## src/rtl/uart_tx.sv

```systemverilog
// UART serial transmitter: one byte per valid/ready handshake, framed as
// start bit, data LSB-first, optional parity, then STOP_BITS stop bits.
// Bit timing comes from a fixed integer clock divisor (CLK_DIV clk cycles per bit).
// Optional feature macro: UART_TX_PARITY_EN adds a parity bit after the data
// bits (PARITY_ODD selects odd parity). Without it the frame has no parity bit.
module uart_tx #(
  parameter int unsigned CLK_DIV    = 16,
  parameter int unsigned DATA_BITS  = 8,
  parameter int unsigned STOP_BITS  = 1,
  parameter int unsigned PARITY_ODD = 0
) (
  input  logic                 clk,
  input  logic                 rst_n,
  input  logic [DATA_BITS-1:0] tx_data,
  input  logic                 tx_valid,
  output logic                 tx_ready,
  output logic                 tx,
  output logic                 busy
);

  localparam int unsigned CNT_W = (CLK_DIV > 1) ? $clog2(CLK_DIV) : 1;
  localparam int unsigned IDX_W = $clog2(DATA_BITS);

  localparam logic [CNT_W-1:0] CNT_LAST  = CNT_W'(CLK_DIV - 1);
  localparam logic [IDX_W-1:0] DATA_LAST = IDX_W'(DATA_BITS - 1);
  localparam logic [IDX_W-1:0] STOP_LAST = IDX_W'(STOP_BITS - 1);

  typedef enum logic [2:0] {
    S_IDLE   = 3'd0,
    S_START  = 3'd1,
    S_DATA   = 3'd2,
`ifdef UART_TX_PARITY_EN
    S_PARITY = 3'd3,
`endif
    S_STOP   = 3'd4
  } state_t;

  state_t               r_state;
  logic [CNT_W-1:0]     r_baud_cnt;
  logic [IDX_W-1:0]     r_bit_idx;
  logic [DATA_BITS-1:0] r_shift;
  logic                 r_tx;
  logic                 r_ready;
  logic                 r_busy;
  logic                 w_bit_end;

`ifdef UART_TX_PARITY_EN
  logic r_parity;
  logic w_parity_next;

  // Parity of the byte being accepted, folded with the configured sense.
  assign w_parity_next = (^tx_data) ^ 1'(PARITY_ODD);
`else
  logic w_unused_parity_odd;

  // Parity sense has no effect when the parity bit is not compiled in.
  assign w_unused_parity_odd = 1'(PARITY_ODD);
`endif

  // Last clk cycle of the current serial bit.
  assign w_bit_end = (r_baud_cnt == CNT_LAST);

  assign tx       = r_tx;
  assign tx_ready = r_ready;
  assign busy     = r_busy;

  // Frame sequencer: state, baud timing, shifting and the registered line outputs.
  always_ff @(posedge clk or negedge rst_n) begin
    if (!rst_n) begin
      r_state    <= S_IDLE;
      r_baud_cnt <= '0;
      r_bit_idx  <= '0;
      r_shift    <= '0;
      r_tx       <= 1'b1;
      r_ready    <= 1'b1;
      r_busy     <= 1'b0;
`ifdef UART_TX_PARITY_EN
      r_parity   <= 1'b0;
`endif
    end else begin
      case (r_state)
        S_IDLE: begin
          // tx_ready is high exactly while idle, so tx_valid alone is the handshake here.
          if (tx_valid) begin
            r_state    <= S_START;
            r_baud_cnt <= '0;
            r_bit_idx  <= '0;
            r_shift    <= tx_data;
            r_tx       <= 1'b0;
            r_ready    <= 1'b0;
            r_busy     <= 1'b1;
`ifdef UART_TX_PARITY_EN
            r_parity   <= w_parity_next;
`endif
          end
        end

        S_START: begin
          if (w_bit_end) begin
            r_state    <= S_DATA;
            r_baud_cnt <= '0;
            r_tx       <= r_shift[0];
          end else begin
            r_baud_cnt <= r_baud_cnt + CNT_W'(1);
          end
        end

        S_DATA: begin
          if (w_bit_end) begin
            r_baud_cnt <= '0;
            r_shift    <= {1'b0, r_shift[DATA_BITS-1:1]};
            if (r_bit_idx == DATA_LAST) begin
              r_bit_idx <= '0;
`ifdef UART_TX_PARITY_EN
              r_state   <= S_PARITY;
              r_tx      <= r_parity;
`else
              r_state   <= S_STOP;
              r_tx      <= 1'b1;
`endif
            end else begin
              r_bit_idx <= r_bit_idx + IDX_W'(1);
              r_tx      <= r_shift[1];
            end
          end else begin
            r_baud_cnt <= r_baud_cnt + CNT_W'(1);
          end
        end

`ifdef UART_TX_PARITY_EN
        S_PARITY: begin
          if (w_bit_end) begin
            r_state    <= S_STOP;
            r_baud_cnt <= '0;
            r_tx       <= 1'b1;
          end else begin
            r_baud_cnt <= r_baud_cnt + CNT_W'(1);
          end
        end
`endif

        S_STOP: begin
          // Bit index is reused to count stop bits.
          if (w_bit_end) begin
            r_baud_cnt <= '0;
            if (r_bit_idx == STOP_LAST) begin
              r_bit_idx <= '0;
              r_state   <= S_IDLE;
              r_tx      <= 1'b1;
              r_ready   <= 1'b1;
              r_busy    <= 1'b0;
            end else begin
              r_bit_idx <= r_bit_idx + IDX_W'(1);
            end
          end else begin
            r_baud_cnt <= r_baud_cnt + CNT_W'(1);
          end
        end

        default: begin
          r_state    <= S_IDLE;
          r_baud_cnt <= '0;
          r_bit_idx  <= '0;
          r_tx       <= 1'b1;
          r_ready    <= 1'b1;
          r_busy     <= 1'b0;
        end
      endcase
    end
  end

endmodule

```

## config.mk

```make
export PLATFORM = asap7
export DESIGN_NAME = uart_tx
export DESIGN_NICKNAME = d
export VERILOG_FILES = /design/src/rtl/uart_tx.sv
export SDC_FILE = /design/constraint.sdc
export NUM_CORES = 1
export LEC_CHECK = 0
export BUFFER_PORTS_ARGS = -buffer_cell BUFx4_ASAP7_75t_R
export CAP_MARGIN = 20
export CORE_MARGIN = 1
export CORE_UTILIZATION = 30
export CORNER = BC
export CTS_CLUSTER_SIZE = 20
export DETAILED_ROUTE_END_ITERATION = 6
export GPL_TIMING_DRIVEN = 0
export HOLD_SLACK_MARGIN = 6.0
export PLACE_DENSITY = 0.55
export SYNTH_ARGS = -nofsm -noshare
export SYNTH_HDL_FRONTEND = slang
export SYNTH_SLANG_ARGS = --single-unit
export TNS_END_PERCENT = 50
```

## constraint.sdc

```tcl
# times in ps, capacitances in fF
create_clock -name clk -period 160 [get_ports clk]
set_input_delay 32 -clock clk [delete_from_list [all_inputs] [get_ports clk]]
set_output_delay 32 -clock clk [all_outputs]
set_load 1 [all_outputs]
```

== After elaboration in Yosys (flattened, before gate mapping) ==
Cells that the tools add are included.

* Equality and inequality tests: 11
* Add/subtract/negate cells: 2
* Reductions and logical operators: 10
* Muxes and demuxes: 31
* Bitwise operators: 2

{| class="wikitable"
|+ Operators by type and width
! operator !! count
|-
| 3-bit two-way mux || 11
|-
| 3-bit one-hot mux with 4 select lines || 2
|-
| 8-bit two-way mux || 2
|-
| 8-bit one-hot mux with 2 select lines || 1
|-
| 2-bit != test (second input constant) || 6
|-
| 1-bit two-way mux || 9
|-
| 4-bit two-way mux || 2
|-
| 4-bit one-hot mux with 2 select lines || 1
|-
| 4-bit AND reduction || 2
|-
| 3-bit equality test (second input constant) || 2
|-
| 3-bit zero test || 2
|-
| 1-bit one-hot mux with 3 select lines || 2
|-
| 6-bit AND reduction || 1
|-
| 5-bit AND reduction || 1
|-
| 4-bit by 1-bit adder with 4-bit output (second input constant) || 1
|-
| 4-bit equality test (second input constant) || 1
|-
| 1-bit one-hot mux with 4 select lines || 1
|-
| 3-bit by 1-bit adder with 3-bit output (second input constant) || 1
|-
| 3-bit by 1-bit equality test with 1-bit output (second input constant) || 1
|-
| 3-bit by 2-bit equality test with 1-bit output (second input constant) || 1
|-
| 3-bit AND reduction || 1
|-
| 3-bit OR reduction || 1
|-
| 1-bit inverter || 2
|-
| 2-bit nonzero test || 1
|-
| 2-bit OR reduction || 1
|}

* Flip-flop bits (word level): 21
* Input bits: 11

== Depth between registers and ports, before layout ==
* Word-level depth: 4
* Depth in mapped cells: 5

== Worst setup path before layout ==
Ideal clock, no wire load.

* Path type: reg2reg
* Start: reg r_state[1]
* End: reg r_shift[3]
* Path slack: -5.0 ps
* Cell stages (with the launch flop): 6
* Arrival time: 149.9 ps
* Period minus slack after synthesis: 165.0 ps
* Library setup time: 15.1 ps
* Path through: DFFASRHQNx1 BUFx6f BUFx2 OR3x1 OA211x2 AOI21x1

* Word-level cells in the longest chain between the ends: 3

{| class="wikitable"
|+ Ends and longest elaborated chain
! item !! RTL line !! source
|-
| start, declared || 38 || <nowiki>state_t r_state;</nowiki>
|-
| start signal, assigned || 70 || <nowiki>r_state <= S_IDLE;</nowiki>
|-
| start signal, assigned || 85 || <nowiki>r_state <= S_START;</nowiki>
|-
| start signal, assigned || 100 || <nowiki>r_state <= S_DATA;</nowiki>
|-
| 3-bit by 2-bit equality test with 1-bit output / 3-bit zero test (equally long branches) || 81 || <nowiki>case (r_state)</nowiki>
|-
| 2-bit != test (no line) / 2-bit nonzero test (equally long branches) || - ||
|-
| 3-bit AND reduction (no line) || - ||
|-
| end signal, assigned || 88 || <nowiki>r_shift <= tx_data;</nowiki>
|-
| end signal, assigned || 111 || <nowiki>r_shift <= {1'b0, r_shift[DATA_BITS-1:1]};</nowiki>
|-
| end, declared || 41 || <nowiki>logic [DATA_BITS-1:0] r_shift;</nowiki>
|}

Parallel ways exist; a longest one is shown, timed or not.
A chain may end at the register's enable or synchronous reset.

== Final worst setup path ==
* Start: reg r_baud_cnt[1]
* End: reg r_ready (netlist: tx_ready)

* Word-level cells in the longest chain between the ends: 3

{| class="wikitable"
|+ Ends and longest elaborated chain
! item !! RTL line !! source
|-
| start, declared || 39 || <nowiki>logic [CNT_W-1:0] r_baud_cnt;</nowiki>
|-
| start signal, assigned || 104 || <nowiki>r_baud_cnt <= r_baud_cnt + CNT_W'(1);</nowiki>
|-
| start signal, assigned || 126 || <nowiki>r_baud_cnt <= r_baud_cnt + CNT_W'(1);</nowiki>
|-
| start signal, assigned || 156 || <nowiki>r_baud_cnt <= r_baud_cnt + CNT_W'(1);</nowiki>
|-
| 4-bit equality test || 61 || <nowiki>assign w_bit_end = (r_baud_cnt == CNT_LAST);</nowiki>
|-
| 2-bit != test (no line) || - ||
|-
| 4-bit AND reduction (no line) || - ||
|-
| end signal, assigned || 75 || <nowiki>r_ready <= 1'b1;</nowiki>
|-
| end signal, assigned || 90 || <nowiki>r_ready <= 1'b0;</nowiki>
|-
| end signal, assigned || 150 || <nowiki>r_ready <= 1'b1;</nowiki>
|-
| end, declared || 43 || <nowiki>logic r_ready;</nowiki>
|}

Every way passes these cells.

==> load_flow_metrics.sql <==
INSERT INTO impl_metrics (metric_group, metric, value, unit) VALUES
('outcome', 'outcome', 'finished, violations left', ''),
('outcome', 'violations_in_the_final_reports', 'negative setup slack', ''),
('timing', 'skew', '2.73', 'ps'),
('detailed_routing', 'detail_route.first_pass.iterations', '2', ''),
('detailed_routing', 'vias', '1527', ''),
('timing', 'final.period_utilization', '108', '%'),
('clock_tree', 'clk_pin_slew_worst_paths', '28', 'ps'),
('global_routing', 'grt_first_pass_wirelength', '638', 'µm'),
('critical_path', 'path_max_fanout', '8', ''),
('placement', 'gpl_congestion', '0.525', ''),
('timing', 'hold_slack', '10.1', 'ps'),
('timing', 'timing.final.setup_violations', '19', ''),
('critical_path', 'worstSetupEndpointType', 'register', ''),
('timing', 'period_needed', '173', 'ps'),
('floorplanning', 'io-pin-count', '14', ''),
('detailed_routing', 'm3_length', '194', 'µm'),
('synthesis', 'synth_top_cell_by_area', 'DFFASRHQNx1', ''),
('synthesis', 'yosysSeqAreaShare', '39.9', '%'),
('critical_path', 'worst_setup_path_start_kind', 'register', ''),
('synthesis', 'postSynthCellCount', '145', ''),
('clock_tree', 'htree_num_levels', '1', ''),
('synthesis', 'synth_warnings', '1', ''),
('finish', 'final_net_count', '213', ''),
('timing', 'worst_slew_pin_slew', '41.1', 'ps'),
('synthesis', 'synth_area', '20.0', 'µm²'),
('critical_path', 'worstPathCellList', 'OR4x2 > AND4x1 > OR4x1 > AOI21x1', ''),
('floorplanning', 'fp.dieW', '10.2', 'µm'),
('detailed_routing', 'wl_m2', '160', 'µm'),
('critical_path', 'critical_path_buf_inv_count', '0', ''),
('timing', 'layout_setup_ws', '-12.9', 'ps'),
('finish', 'drive_gt1_share', '38.3', '%'),
('floorplanning', 'floorplan.die_area', '103', 'µm²'),
('global_routing', 'gr-usage-all-layers', '4.87', '%'),
('detailed_routing', 'post_drt_wl_per_cell', '1.51', 'µm'),
('critical_path', 'signal_arrival_time_at_the_worst_endpoint', '196', 'ps'),
('timing', 'fmaxAchievable', '5.78', 'GHz'),
('critical_path', 'critPathTopFamily', 'simple AND/OR/NAND/NOR gates', ''),
('global_routing', 'grt_max_degree', '22', ''),
('flow_run', 'cap_viol_max_count', '0', ''),
('detailed_routing', 'initial_drc_count', '21', ''),
('detailed_routing', 'via_per_inst', '5.90', ''),
('power', 'leakagePower', '0.0153', 'µW'),
('finish', 'highest_count_cells_in_the_layout_ignoring_fill_and_taps', 'INVx1, DFFASRHQNx1, TIEHIx1', ''),
('detailed_routing', 'postRouteAntennaNets', '0', ''),
('timing', 'hold_violations', '0', ''),
('clock_tree', 'tritoncts.num_buffers', '3', ''),
('floorplanning', 'placeableCoreArea', '63.4', 'µm²'),
('timing', 'slew_violations', '0', ''),
('synthesis', 'synthDistinctLibCells', '33', ''),
('synthesis', 'ys_top_cells_by_area', 'DFFASRHQNx1, AOI21x1, OA211x2', ''),
('critical_path', 'crit_type', 'register to register', ''),
('power', 'power_density', '36600', 'nW/µm²'),
('clock_tree', 'cts_num_sinks', '21', ''),
('placement', 'hpwlAfterDp', '278', 'µm'),
('hold_path', 'hold_path_class', 'input port to asynchronous set/reset pin', ''),
('synthesis', 'top_cell_type_s_share_of_synthesized_area', '39.9', '%'),
('detailed_routing', 'routed_wl', '392', 'µm'),
('critical_path', 'critical_path.slowest_cell', 'DFFASRHQNx1', ''),
('clock_tree', 'cts-root-to-sink-buffers', '2', ''),
('clock_tree', 'clock_tree_from_tritoncts', 'built', ''),
('synthesis', 'synth.ff_latch_count', '21', ''),
('floorplanning', 'rows', '29', ''),
('timing', 'setup-tns-final', '-103', 'ps'),
('power', 'vdd_ir_drop_max', '5.44', 'mV'),
('critical_path', 'critical_path.max_stage_delay', '57', 'ps'),
('placement', 'numPortBuffers', '13', ''),
('finish', 'antenna_cells_inserted', '0', ''),
('timing', 'grt_setup_unrepaired', 'yes', ''),
('detailed_routing', 'drc', '0', ''),
('floorplanning', 'floorplan.die.height', '10.2', 'µm'),
('floorplanning', 'initial_core_util', '31.5', '%'),
('global_routing', 'number_of_global_route_vias_before_repair', '1398', ''),
('timing', 'slew_headroom', '87.1', '%'),
('detailed_routing', 'm4_length', '27', 'µm'),
('critical_path', 'timing.critical_path.required', '183', 'ps'),
('finish', 'area_delta_synth_final', '31.7', '%'),
('clock_tree', 'root_buffer', 'BUFx2', ''),
('clock_tree', 'clk-insertion-delay-late', '35', 'ps'),
('global_routing', 'overflow', '0', ''),
('synthesis', 'syn_area_per_cell', '0.138', 'µm²');
flip-flops by register name, indices dropped and copies added (netlist names):
name and count:
r_shift 8, r_baud_cnt 4, r_bit_idx 3, r_state 3, busy 1, tx 1, tx_ready 1
worst reg2reg max path: cells and delay by family, from the launching register on:
kind | cells | stage delay [ps]
and+or+nand+nor | 3 | 93
DFF | 1 | 57
AOI/OAI and AO/OA | 1 | 10
per-stage QoR:
stage	total power, µW	std cells	cell area, µm²	utilization, %	worst slack, ps
after global placement	777	236	23.9	37.7	-13.2
final	962	259	26.3	41.4	-12.9
after global routing	994	259	26.3	41.4	-14.8
after CTS	921	251	25.5	40.1	-16.6
after floorplan	708	165	20.9	-	-1.99
after detailed placement	783	236	23.9	37.7	-12.2
report_power, final:
part           switching [µW]  total [µW]  internal (µW)
registers                63.9         352            288
clock network            63.7        97.3           33.6
logic                     221         512            291
total                     349         962            613
cell type report:
class                           instances  area (µm²)
Fill cell                             317        37.1
Multi-Input combinational cell         93        10.2
Clock buffer                            4       0.292
Inverter                               22       0.991
Tap cell                               58        1.69
Timing Repair Buffer                   33        3.18
Buffer                                  7        1.02
Sequential cell                        21        7.96
Tie cell                               21       0.919
kinds of logic after synthesis:
family,after synthesis,share of synthesized area (%)
simple gates,46,22.4
compound gates,44,25.6
buf+inv,30,9.57
flops,21,39.9
xor+xnor,3,2.41
other cells,1,0.219
synth_stat cells, drive strengths merged:
master,count
AND2,1
NOR3,1
OA31,1
AO32,3
OR4,2
OA21,4
INV,22
AO22,4
TIEHI,1
AO21,9
OA211,10
OAI21,1
AOI22,1
OR5,1
BUF,8
XOR2,3
DFFASRHQN,21
AOI211,1
AND4,5
AOI21,10
OR3,14
AND3,10
NOR2,6
NAND2,6
what timing repair did:
item | CTS | global route
setup buffers | 10 | 8
setup endpoints to repair | 20 | 20
cloned | 1 | 0
hold buffers | 1 | 0
endpoints found under the hold margin | 21 | 0
pin swaps | 10 | 10
resized for setup | 11 | 2
path summary, 6_finish.rpt:
path	start	to	slack [ps]	depth (start not counted)
hold / removal	rst_n	r_bit_idx[2]	10	2
setup reg to reg	r_baud_cnt[1]	tx_ready	-13	4
max in group asynchronous	rst_n	tx_ready	122	2
hold reg to reg	r_shift[2]	r_shift[2]	39	1
min in group clk	tx_data[2]	r_shift[2]	25	4
setup / recovery	r_baud_cnt[1]	tx_ready	-13	4
metal layers:
metal  part of all wire, %  track usage, %
M2                      41            11.0
M3                      49            9.81
M4                     6.9            1.81
M5                     2.3            1.05
M6                       0               0
M7                       0               0
Note: power is estimated with default switching activity, not from simulation.
